$ cat src/rtl/ex_stage_if.sv
// Execute-stage bus: operand sources and controls in, ALU result and flags out.
// master drives operands/controls, slave is the execute stage itself.
interface ex_stage_if;
    logic [31:0] RD1;
    logic [31:0] RD2;
    logic [31:0] ImmExt;
    logic [31:0] PC;
    logic        ALUSrc;
    logic        PCtoALU;
    logic [3:0]  ALUControl;
    logic [31:0] ALUResult;
    logic        Zero;
    logic        Negative;
    logic        Carry;
    logic        Overflow;
    logic        Less_signed;
    logic        Less_unsigned;
    logic [31:0] ALUResultQ;
    logic [5:0]  FlagsQ;

    modport master (
        output RD1, RD2, ImmExt, PC, ALUSrc, PCtoALU, ALUControl,
        input  ALUResult, Zero, Negative, Carry, Overflow,
               Less_signed, Less_unsigned, ALUResultQ, FlagsQ
    );

    modport slave (
        input  RD1, RD2, ImmExt, PC, ALUSrc, PCtoALU, ALUControl,
        output ALUResult, Zero, Negative, Carry, Overflow,
               Less_signed, Less_unsigned, ALUResultQ, FlagsQ
    );
endinterface

$ cat src/rtl/ex_stage.sv
// RV32 execute stage: operand select, 32-bit ALU with branch flags, and a
// registered copy of result/flags for pipelined or debug consumers.
module ex_stage (
    input  logic   clk,
    input  logic   rst_n,
    ex_stage_if.slave ex
);
    localparam logic [3:0] OP_ADD  = 4'b0000;
    localparam logic [3:0] OP_SUB  = 4'b0001;
    localparam logic [3:0] OP_AND  = 4'b0010;
    localparam logic [3:0] OP_OR   = 4'b0011;
    localparam logic [3:0] OP_XOR  = 4'b0100;
    localparam logic [3:0] OP_SLL  = 4'b0101;
    localparam logic [3:0] OP_SRL  = 4'b0110;
    localparam logic [3:0] OP_SRA  = 4'b0111;
    localparam logic [3:0] OP_SLT  = 4'b1000;
    localparam logic [3:0] OP_SLTU = 4'b1001;
    localparam logic [3:0] OP_PASS = 4'b1111;

    logic [31:0] a, b, res;
    logic [32:0] sum33, diff33;
    logic [4:0]  shamt;
    logic        less_s, less_u, carry, ovf;

    assign a      = ex.PCtoALU ? ex.PC : ex.RD1;
    assign b      = ex.ALUSrc ? ex.ImmExt : ex.RD2;
    assign shamt  = b[4:0];
    assign sum33  = {1'b0, a} + {1'b0, b};
    // Subtract as A + ~B + 1 so bit 32 is the RISC-style "no borrow" carry.
    assign diff33 = {1'b0, a} + {1'b0, ~b} + 33'd1;
    assign less_s = $signed(a) < $signed(b);
    assign less_u = a < b;

    always_comb begin
        res   = 32'd0;
        carry = 1'b0;
        ovf   = 1'b0;
        case (ex.ALUControl)
            OP_ADD: begin
                res   = sum33[31:0];
                carry = sum33[32];
                ovf   = (a[31] == b[31]) && (sum33[31] != a[31]);
            end
            OP_SUB: begin
                res   = diff33[31:0];
                carry = diff33[32];
                ovf   = (a[31] != b[31]) && (diff33[31] != a[31]);
            end
            OP_AND:  res = a & b;
            OP_OR:   res = a | b;
            OP_XOR:  res = a ^ b;
            OP_SLL:  res = a << shamt;
            OP_SRL:  res = a >> shamt;
            OP_SRA:  res = $unsigned($signed(a) >>> shamt);
            OP_SLT:  res = {31'd0, less_s};
            OP_SLTU: res = {31'd0, less_u};
            OP_PASS: res = b;
            default: res = 32'd0;
        endcase
    end

    assign ex.ALUResult     = res;
    assign ex.Zero          = (res == 32'd0);
    assign ex.Negative      = res[31];
    assign ex.Carry         = carry;
    assign ex.Overflow      = ovf;
    assign ex.Less_signed   = less_s;
    assign ex.Less_unsigned = less_u;

    always_ff @(posedge clk or negedge rst_n) begin
        if (!rst_n) begin
            ex.ALUResultQ <= 32'd0;
            ex.FlagsQ     <= 6'd0;
        end else begin
            ex.ALUResultQ <= res;
            ex.FlagsQ     <= {less_u, less_s, ovf, carry, res[31], (res == 32'd0)};
        end
    end
endmodule

$ cat src/flat_wrapper.sv
// flat-port wrapper written by rule: the top's interface ports become plain ports
module ex_stage_flat 
  (clk, rst_n, ex_RD1, ex_RD2, ex_ImmExt, ex_PC, ex_ALUSrc, ex_PCtoALU, ex_ALUControl, ex_ALUResult, ex_Zero, ex_Negative, ex_Carry, ex_Overflow, ex_Less_signed, ex_Less_unsigned, ex_ALUResultQ, ex_FlagsQ);
  ex_stage_if ex_i ();
  input  logic clk;
  input  logic rst_n;
  input wire logic [$bits(ex_i.RD1)-1:0] ex_RD1;
  input wire logic [$bits(ex_i.RD2)-1:0] ex_RD2;
  input wire logic [$bits(ex_i.ImmExt)-1:0] ex_ImmExt;
  input wire logic [$bits(ex_i.PC)-1:0] ex_PC;
  input wire logic [$bits(ex_i.ALUSrc)-1:0] ex_ALUSrc;
  input wire logic [$bits(ex_i.PCtoALU)-1:0] ex_PCtoALU;
  input wire logic [$bits(ex_i.ALUControl)-1:0] ex_ALUControl;
  output wire logic [$bits(ex_i.ALUResult)-1:0] ex_ALUResult;
  output wire logic [$bits(ex_i.Zero)-1:0] ex_Zero;
  output wire logic [$bits(ex_i.Negative)-1:0] ex_Negative;
  output wire logic [$bits(ex_i.Carry)-1:0] ex_Carry;
  output wire logic [$bits(ex_i.Overflow)-1:0] ex_Overflow;
  output wire logic [$bits(ex_i.Less_signed)-1:0] ex_Less_signed;
  output wire logic [$bits(ex_i.Less_unsigned)-1:0] ex_Less_unsigned;
  output wire logic [$bits(ex_i.ALUResultQ)-1:0] ex_ALUResultQ;
  output wire logic [$bits(ex_i.FlagsQ)-1:0] ex_FlagsQ;
  assign ex_i.RD1 = ex_RD1;
  assign ex_i.RD2 = ex_RD2;
  assign ex_i.ImmExt = ex_ImmExt;
  assign ex_i.PC = ex_PC;
  assign ex_i.ALUSrc = ex_ALUSrc;
  assign ex_i.PCtoALU = ex_PCtoALU;
  assign ex_i.ALUControl = ex_ALUControl;
  assign ex_ALUResult = ex_i.ALUResult;
  assign ex_Zero = ex_i.Zero;
  assign ex_Negative = ex_i.Negative;
  assign ex_Carry = ex_i.Carry;
  assign ex_Overflow = ex_i.Overflow;
  assign ex_Less_signed = ex_i.Less_signed;
  assign ex_Less_unsigned = ex_i.Less_unsigned;
  assign ex_ALUResultQ = ex_i.ALUResultQ;
  assign ex_FlagsQ = ex_i.FlagsQ;
  ex_stage u_core (.clk(clk), .rst_n(rst_n), .ex(ex_i));
endmodule
$ cat config.mk
export PLATFORM = ihp-sg13g2
export DESIGN_NAME = ex_stage_flat
export DESIGN_NICKNAME = d
export VERILOG_FILES = /design/src/rtl/ex_stage_if.sv /design/src/rtl/ex_stage.sv /design/src/flat_wrapper.sv
export SDC_FILE = /design/constraint.sdc
export NUM_CORES = 1
export LEC_CHECK = 0
export BUFFER_PORTS_ARGS = -buffer_cell sg13g2_buf_2
export CORE_MARGIN = 20
export CORE_UTILIZATION = 66
export CTS_CLUSTER_DIAMETER = 40
export DETAILED_ROUTE_END_ITERATION = 8
export PLACE_DENSITY = 0.9
export SYNTH_ARGS = -nofsm -noshare
export SYNTH_HDL_FRONTEND = slang
export SYNTH_SLANG_ARGS = --single-unit
$ cat constraint.sdc
create_clock -name clk -period 9.58 [get_ports clk]
set_input_delay 1.916 -clock clk [delete_from_list [all_inputs] [get_ports clk]]
set_output_delay 1.916 -clock clk [all_outputs]
set_load 0.01 [all_outputs]
==> results.sh, run 1 <==
export IMPL_status="completed"
export IMPL_cp_buffers_inverters=8
export IMPL_worst_setup_path_start_kind="input port"
export IMPL_critPathKind="in -> out"
export IMPL_setup_viol=0
export IMPL_gp_congestion=0.7541
export IMPL_cp_required_ns=7.66
export IMPL_fillers=1519
export IMPL_cts_path_max_buffers=2
export IMPL_rsz0062_at_grt="no"
export IMPL_synth_top_cells_by_count="mux2_1 (192), nor2_1 (170), o21ai_1 (164)"
export IMPL_netlist_area_um2=19930
export IMPL_crit_arrival_ns=6.21
export IMPL_nWellTaps=0
export IMPL_die_h_um=213.8
export IMPL_avgSynthCellArea_um2=11.62
export IMPL_maxSlewViolCount=0
export IMPL_critPathMaxStageDelay_ns=0.49
export IMPL_max_slew_margin_rel_pct=68.73
export IMPL_leakagePower_nw=646.4
export IMPL_diodes=0
export IMPL_track_usage_pct=17.63
export IMPL_first_iter_violations=1675
export IMPL_worstMarginPinSlew_ns=0.7840
export IMPL_endpoint_kind="primary output"
export IMPL_cts_tree="done"
export IMPL_final_nets=2023
export IMPL_grt_pass1_wl_um=93510
export IMPL_fmax_mhz=123.0
export IMPL_hold_path_class="in -> async"
export IMPL_final_layout_size_suffix_gt1_share_pct=12.98
export IMPL_grt_max_degree=9
export IMPL_core_um2=29470
export IMPL_synth_most_common_cell="mux2_1"
export IMPL_portBuffers=211
export IMPL_drc=0
export IMPL_netlist_top_cells_area="mux2_1 (17%), dfrbpq_1 (9.1%), o21ai_1 (7.5%)"
export IMPL_grt_pass1_vias=13268
export IMPL_slowest_stage="nand4_1"
export IMPL_period_minus_slack_ns=8.130
export IMPL_ys_flop_type="dfrbpq_1"
export IMPL_cts_setup_buffers=0
export IMPL_initial_core_util_pct=67.63
export IMPL_ctsHoldBuffers=0
export IMPL_routed_via_density=7.601
export IMPL_power_density_nw_per_um2=44.43
export IMPL_cts_htree_levels=3
export IMPL_metal4_length_um=8181
export IMPL_wl_metal2_um=24090
export IMPL_yosys_area_top_type="mux2_1"
export IMPL_syn_to_final_growth_pct=5.443
export IMPL_place_area_um2=20790
export IMPL_drtAntennaViolNets=0
export IMPL_path_clk_slew_ns=0.03
export IMPL_design_area_um2=21020
export IMPL_first_pass_iters=5
export IMPL_min_period_over_period_pct=84.87
export IMPL_dieArea_um2=45710
export IMPL_hold_viol_final=0
export IMPL_ir_drop_uv=808.2
export IMPL_syn_nets=1851
export IMPL_totalWireLength_um=62250
export IMPL_cts_root_buf="buf_8"
export IMPL_detailed_place_hpwl_um=53250
export IMPL_dr_wl_metal3_um=27960
export IMPL_postSynthCellCount=1715
export IMPL_drv_fanout=0
export IMPL_cpMostUsedCell="buf_1"
export IMPL_synth_cell_type_count=41
export IMPL_setup_tns_final_ns=0
export IMPL_yosysSeqAreaShare_pct=9.093
export IMPL_drv_cap=0
export IMPL_grt_antenna_before_repair=0
export IMPL_ys_warn_count=1
export IMPL_globalRouteOverflowTotal=0
export IMPL_path_cells="buf_2, buf_1, buf_1, buf_1, buf_1, buf_1, buf_1, nor2b_1, a21oi_1, a21oi_1, nand2_1, nand2_1, nand2_1, a21oi_1, nor4_1, nand4_1, nor2_1, nand4_1, nor4_1, nand4_1, nor3_1, and4_1, buf_2"
export IMPL_die_w_um=213.8
export IMPL_ys_seq_elements=37
export IMPL_clock_sinks=37
export IMPL_routedWlPerCell_um=32.97
export IMPL_vias=14350
export IMPL_cts_buffers=9
export IMPL_synth_largest_type_area_fraction_pct=17.48
export IMPL_num_io_pins=212
export IMPL_cts_resized=0
export IMPL_cp_top_family="simple AND/OR/NAND/NOR gates"
export IMPL_path_max_fanout=8
export IMPL_row_count=45
## final cells by class
| type | instances | area (µm²) | area share [%] |
|---|---|---|---|
| Multi-Input combinational cell | 1410 | 15560 | 74.01 |
| Clock buffer | 9 | 212.3 | 1.010 |
| Inverter | 42 | 230.4 | 1.096 |
| Clock inverter | 3 | 16.33 | 0.07769 |
| Timing Repair Buffer | 387 | 3192 | 15.18 |
| Sequential cell | 37 | 1813 | 8.623 |
## placed cells by master, fill, tap and decap left out, drive strengths merged
master / n
a221oi: 57
or2: 21
o21ai: 164
dfrbpq: 37
nor3: 59
or3: 11
xor2: 18
a21o: 35
mux2: 195
and4: 7
and3: 5
or4: 6
nand2: 158
nand4: 21
inv: 45
xnor2: 37
and2: 43
nor4: 19
nor2b: 46
a21oi: 155
buf: 396
nand3b: 4
nor2: 172
nand2b: 47
mux4: 15
a22oi: 49
nand3: 66
## cells by family (layout without fill, tap and decap cells)
group	count (synthesis)	after routing	synth area share, %
flops	37	37	9.093
compound gates	460	460	23.74
simple gates	685	685	29.65
buf+inv	268	441	12.87
mux	210	210	20.64
xor+xnor	55	55	4.005
## sequential cells by signal, indices dropped and copies added, names as in the netlist
signal / cells
u_core.ex.FlagsQ: 6
u_core.ex.ALUResultQ: 31
## per-layer routing
layer | part of all wire [%] | global-route usage (%)
Metal5 | 3.2 | 1.183
Metal4 | 13 | 2.207
Metal3 | 45 | 28.81
Metal2 | 39 | 39.55
## how the worst max path moves through the flow
stage,startpoint,end,cells after the start
CTS,ex_PCtoALU,ex_Zero,23
global route,ex_PCtoALU,ex_Zero,23
detailed placement,ex_PCtoALU,ex_Zero,23
floorplan,ex_ALUSrc,ex_Zero,16
finish,ex_PCtoALU,ex_Zero,23
global placement,ex_PCtoALU,ex_Zero,23
## metrics by stage
step	cells	hold slack [ns]	total power [mW]	setup slack, ns	utilization [%]
3_3_place_gp	1876	2.122	0.7882	1.740	70.54
2_1_floorplan	1715	2.013	0.6573	3.426	-
4_1_cts	1888	1.960	0.9131	1.592	71.31
6_report	1888	1.967	0.9339	1.450	71.31
3_5_place_dp	1876	2.125	0.8028	1.607	70.54
5_1_grt	1888	1.962	0.9759	1.169	71.31
## power by group
group,switching (mW),internal (mW)
registers,0.00368,0.238
clock network,0.0391,0.0697
logic,0.350,0.233
total,0.393,0.541
Note: power is estimated with default switching activity, not from simulation.
==> run 2, diff against run 1 <==
CORE_UTILIZATION = 61   (was 66)
PLACE_DENSITY = 0.84   (was 0.9)
clock period = 7.6 ns   (was 9.58 ns; I/O delays follow)
==> run 2 against run 1 <==
Global-route usage decreased by 1.3 points. Design area decreased by 0.13%. Sequential cell count stayed put. Largest cell class unchanged. Largest power group unchanged.
==> results.sh, run 2 (synthesized netlist as in run 1, its figures left out) <==
export IMPL_setup_tns_final_ns=0
export IMPL_final_util_pct=65.47
export IMPL_mostFrequentLayoutCell="buf_2"
export IMPL_rsz0062_at_grt="no"
export IMPL_drv_fanout=0
export IMPL_largest_reg_flops=31
export IMPL_pre_cts_slack_ns=0.6788
export IMPL_core_um2=32060
export IMPL_design_area_um2=20990
export IMPL_routedWlPerCell_um=32.84
export IMPL_cts_path_max_buffers=2
export IMPL_period_minus_slack_ns=6.877
export IMPL_leakagePower_nw=801.1
export IMPL_cp_required_ns=6.08
export IMPL_grt_pass1_wl_um=92130
export IMPL_status="completed"
export IMPL_wl_metal2_um=24630
export IMPL_track_usage_pct=16.34
export IMPL_p_total_mw=1.177
export IMPL_grt_pass1_vias=12914
export IMPL_hold_path_class="in -> async"
export IMPL_fmax_mhz=145.4
export IMPL_max_slew_margin_rel_pct=73.82
export IMPL_crit_arrival_ns=5.36
export IMPL_power_density_nw_per_um2=56.07
export IMPL_num_io_pins=212
export IMPL_hold_ws_ns=1.588
export IMPL_reg_top3="u_core.ex.ALUResultQ: 31 flops, u_core.ex.FlagsQ: 6 flops"
export IMPL_path_max_fanout=8
export IMPL_ir_drop_uv=1329
export IMPL_first_iter_violations=1383
export IMPL_hold_viol_final=0
export IMPL_instances_no_fill=1884
export IMPL_syn_to_final_growth_pct=5.306
export IMPL_globalRouteOverflowTotal=0
export IMPL_grt_max_degree=9
export IMPL_setup_viol=0
export IMPL_dr_wl_metal3_um=29170
export IMPL_fin_ws_ns=0.7228
export IMPL_row_count=47
export IMPL_grt_antenna_before_repair=0
export IMPL_cts_root_buf="buf_8"
export IMPL_metal4_length_um=6975
export IMPL_die_h_um=220.8
export IMPL_first_pass_iters=5
export IMPL_cts_setup_buffers=0
export IMPL_routed_via_density=7.373
export IMPL_final_cell_mix="buf_2 (212), mux2_1 (192), buf_1 (171)"
export IMPL_place_area_um2=20760
export IMPL_worstMarginPinSlew_ns=0.6565
export IMPL_largest_register="u_core.ex.ALUResultQ"
export IMPL_ctsHoldBuffers=0
export IMPL_dieArea_um2=48740
export IMPL_path_clk_slew_ns=0.02
export IMPL_detailed_place_hpwl_um=53030
export IMPL_cts_resized=0
export IMPL_drv_cap=0
export IMPL_fillers=1759
export IMPL_final_layout_size_suffix_gt1_share_pct=13.06
export IMPL_diodes=0
export IMPL_dp_cells=1872
export IMPL_cts_tree="done"
export IMPL_nWellTaps=0
export IMPL_die_w_um=220.8
export IMPL_clock_sinks=37
export IMPL_drc=0
export IMPL_cts_htree_levels=3
export IMPL_portBuffers=211
export IMPL_critPathKind="in -> out"
export IMPL_cts_buffers=9
export IMPL_vias=13890
export IMPL_initial_core_util_pct=62.17
export IMPL_maxSlewViolCount=0
export IMPL_final_nets=2019
export IMPL_gp_congestion=0.7328
export IMPL_drtAntennaViolNets=0
export IMPL_endpoint_kind="primary output"
export IMPL_min_period_over_period_pct=90.49
export IMPL_worst_setup_path_start_kind="input port"
export IMPL_totalWireLength_um=61880
[run 2: changes by cell type in the layout (fill, tap and decap cells not counted)]
cell   previous run  this run
buf_1           176       171
buf_2           211       212
[run 2: critical path, stage by stage]
cell and delay [ns]:
buf_2 0.09, buf_1 0.19, buf_1 0.21, buf_2 0.19, buf_1 0.21, buf_1 0.21, mux2_1 0.27, nand3_1 0.16
nor2_1 0.18, buf_1 0.17, a21oi_1 0.09, nand3_1 0.09, nor3_1 0.10, nand4_1 0.16, nor4_1 0.50, nand4_1 0.20
nor4_1 0.18, nand4_1 0.19, nor3_1 0.14, and4_1 0.19, buf_2 0.11
[run 2: path summary, 6_finish.rpt]
kind / cells past startpoint / end / slack, ns / startpoint
worst max-delay path: 21 / ex_Zero / 0.72 / ex_PCtoALU
worst min-delay path: 1 / u_core.ex.ALUResultQ[17] / 1.59 / rst_n
max in group asynchronous: 4 / u_core.ex.ALUResultQ[25] / 5.37 / rst_n
min in group clk: 3 / u_core.ex.FlagsQ[4] / 1.73 / ex_ImmExt[31]
[run 2: report_power, final]
part	switching, mW	internal, mW
Sequential	0.00437	0.299
Clock	0.0495	0.0879
Combinational	0.441	0.294
Total	0.495	0.681
[run 2: routing by layer]
| layer | global-route usage, % | part of all wire [%] | up-vias |
|---|---|---|---|
| Metal1 | - | - | 6411 |
| Metal2 | 36.23 | 40 | 6207 |
| Metal3 | 27.75 | 47 | 1161 |
| Metal4 | 1.905 | 11 | 111 |
| Metal5 | 0.4735 | 1.8 | - |
[run 2: layout make-up]
type | count | area, µm² | share of cell area, %
repair buffers | 383 | 3164 | 15.07
inverters | 42 | 230.4 | 1.098
flip-flops and latches | 37 | 1813 | 8.634
clock buffers | 9 | 212.3 | 1.011
multi-input cells | 1410 | 15560 | 74.11
clock inverters | 3 | 16.33 | 0.07779
==> run 3, diff against run 2 <==
CORE_UTILIZATION = 47   (was 61)
PLACE_DENSITY = 0.67   (was 0.84)
==> run 3 against run 2 <==
Die area rose by 24%. Fmax rose by 1.5%. Count of clock-buffer cells in the layout did not move. Utilization fell by 14 points. Design area rose by 0.16%. Hold slack got worse by 0.010 ns. Global-route usage fell by 2.4 points. Non-clock buffer count rose by 4. Wire length rose by 7.7%.
==> results.sh, run 3 (synthesized netlist as in run 1, its figures left out) <==
export IMPL_cts_buffers=9
export IMPL_final_util_pct=51.08
export IMPL_power_frac_clock_pct=11.7
export IMPL_p_sw_uw=497.2
export IMPL_detailed_place_hpwl_um=56840
export IMPL_grt_pass1_vias=13211
export IMPL_drv_fanout=0
export IMPL_critPathMaxStageDelay_ns=0.38
export IMPL_largest_reg_flops=31
export IMPL_globalRouteOverflowTotal=0
export IMPL_min_period_over_period_pct=89.17
export IMPL_fmax_mhz=147.6
export IMPL_period_minus_slack_ns=6.777
export IMPL_routedWlPerCell_um=35.29
export IMPL_crit_arrival_ns=5.26
export IMPL_path_cells="buf_2, buf_1, buf_1, mux2_1, xor2_1, and3_1, a221oi_1, a221oi_1, o21ai_1, a21o_2, o21ai_1, a221oi_1, nand2_2, o21ai_1, xor2_1, o21ai_1, nor4_2, and4_1, buf_2"
export IMPL_largest_register="u_core.ex.ALUResultQ"
export IMPL_die_h_um=245.9
export IMPL_first_pass_iters=5
export IMPL_cts_htree_levels=3
export IMPL_endpoint_kind="primary output"
export IMPL_clock_sinks=37
export IMPL_nWellTaps=0
export IMPL_leakagePower_nw=1344
export IMPL_mostFrequentLayoutCell="buf_2"
export IMPL_final_layout_size_suffix_gt1_share_pct=13.14
export IMPL_swShare_pct=42.12
export IMPL_hold_viol_final=0
export IMPL_rsz0062_at_grt="no"
export IMPL_cp_top_family="compound AO/OA/AOI/OAI gates"
export IMPL_core_um2=41160
export IMPL_cts_resized=0
export IMPL_setup_viol=0
export IMPL_ir_drop_uv=925.8
export IMPL_cp_required_ns=6.08
export IMPL_cts_tree="done"
export IMPL_status="completed"
export IMPL_cts_root_buf="buf_8"
export IMPL_initial_core_util_pct=48.44
export IMPL_cp_buffers_inverters=4
export IMPL_portBuffers=211
export IMPL_routed_via_density=7.316
export IMPL_hold_ws_ns=1.578
export IMPL_path_clk_slew_ns=0.02
export IMPL_totalWireLength_um=66620
export IMPL_diodes=0
export IMPL_comb_power_share_pct=62.6
export IMPL_cts_setup_buffers=0
export IMPL_drtAntennaViolNets=0
export IMPL_drv_cap=0
export IMPL_path_max_fanout=8
export IMPL_seq_power_share_pct=25.7
export IMPL_power_density_nw_per_um2=56.14
export IMPL_reg_top3="u_core.ex.ALUResultQ: 31 flops, u_core.ex.FlagsQ: 6 flops"
export IMPL_p_total_mw=1.180
export IMPL_die_w_um=245.9
export IMPL_slowest_stage="a221oi_1"
export IMPL_grt_pass1_wl_um=97030
export IMPL_syn_to_final_growth_pct=5.470
export IMPL_final_nets=2023
export IMPL_ctsHoldBuffers=0
export IMPL_p_int_uw=681.8
export IMPL_cpMostUsedCell="o21ai_1"
export IMPL_drc=0
export IMPL_vias=13813
export IMPL_worst_setup_path_start_kind="input port"
export IMPL_place_area_um2=20800
export IMPL_grt_antenna_before_repair=0
export IMPL_row_count=53
export IMPL_hold_path_class="in -> async"
export IMPL_max_slew_margin_rel_pct=68.41
export IMPL_maxSlewViolCount=0
export IMPL_dieArea_um2=60490
export IMPL_gp_congestion=0.6973
export IMPL_critPathKind="in -> out"
export IMPL_first_iter_violations=1487
export IMPL_setup_tns_final_ns=0
export IMPL_num_io_pins=212
export IMPL_cts_path_max_buffers=2
export IMPL_track_usage_pct=13.94
export IMPL_design_area_um2=21030
export IMPL_grt_max_degree=9
export IMPL_final_cell_mix="buf_2 (214), mux2_1 (192), buf_1 (173)"
export IMPL_worstMarginPinSlew_ns=0.7922
-- run 3: changes by cell type in the layout (fill, tap and decap cells not counted) --
| cell | delta |
|---|---|
| buf_1 | +2 |
| buf_2 | +2 |
-- run 3: metal layers --
metal	vias to the layer above	part of all wire, %	wire length [µm]	GRT usage [%]
Metal5	-	2.2	1447	0.5453
Metal4	115	9.8	6529	0.9542
Metal3	960	48	32150	24.41
Metal2	6321	40	26500	30.39
Metal1	6417	-	-	-
-- run 3: how the worst max path moves through the flow --
stage                          start        to  slack [ns]  depth (start not counted)
after floorplan            ex_ALUSrc   ex_Zero        2.24                         16
after detailed placement  ex_PCtoALU  ex_Carry        0.85                         20
after CTS                 ex_PCtoALU  ex_Carry        0.85                         20
final                     ex_PCtoALU   ex_Zero        0.82                         19
after global placement    ex_PCtoALU  ex_Carry        0.94                         20
after global routing      ex_PCtoALU  ex_Carry        0.46                         20
-- run 3: layout make-up --
| class | count | area (µm²) |
|---|---|---|
| clock buffer | 9 | 212.3 |
| clock inverter | 3 | 16.33 |
| fill | 2568 | 20130 |
| inverter | 42 | 230.4 |
| multi-input combinational | 1410 | 15560 |
| sequential | 37 | 1813 |
| timing repair buffer | 387 | 3197 |
-- run 3: metrics by stage --
| step | worst slack, ns | instances |
|---|---|---|
| 4_1_cts | 0.8461 | 1888 |
| 2_1_floorplan | 2.238 | 1715 |
| 3_5_place_dp | 0.8532 | 1876 |
| 6_report | 0.8232 | 1888 |
| 3_3_place_gp | 0.9383 | 1876 |
| 5_1_grt | 0.4608 | 1888 |
-- run 3: power by group through the flow --
| stage | Sequential (mW) | Combinational [mW] | Clock [mW] |
|---|---|---|---|
| 6_report | 0.303 | 0.739 | 0.138 |
| 5_1_grt | 0.305 | 0.790 | 0.147 |
| 4_1_cts | 0.304 | 0.719 | 0.139 |
| 3_5_place_dp | 0.305 | 0.716 | 0 |
| 3_3_place_gp | 0.305 | 0.711 | 0 |
| 2_1_floorplan | 0.312 | 0.517 | 0 |
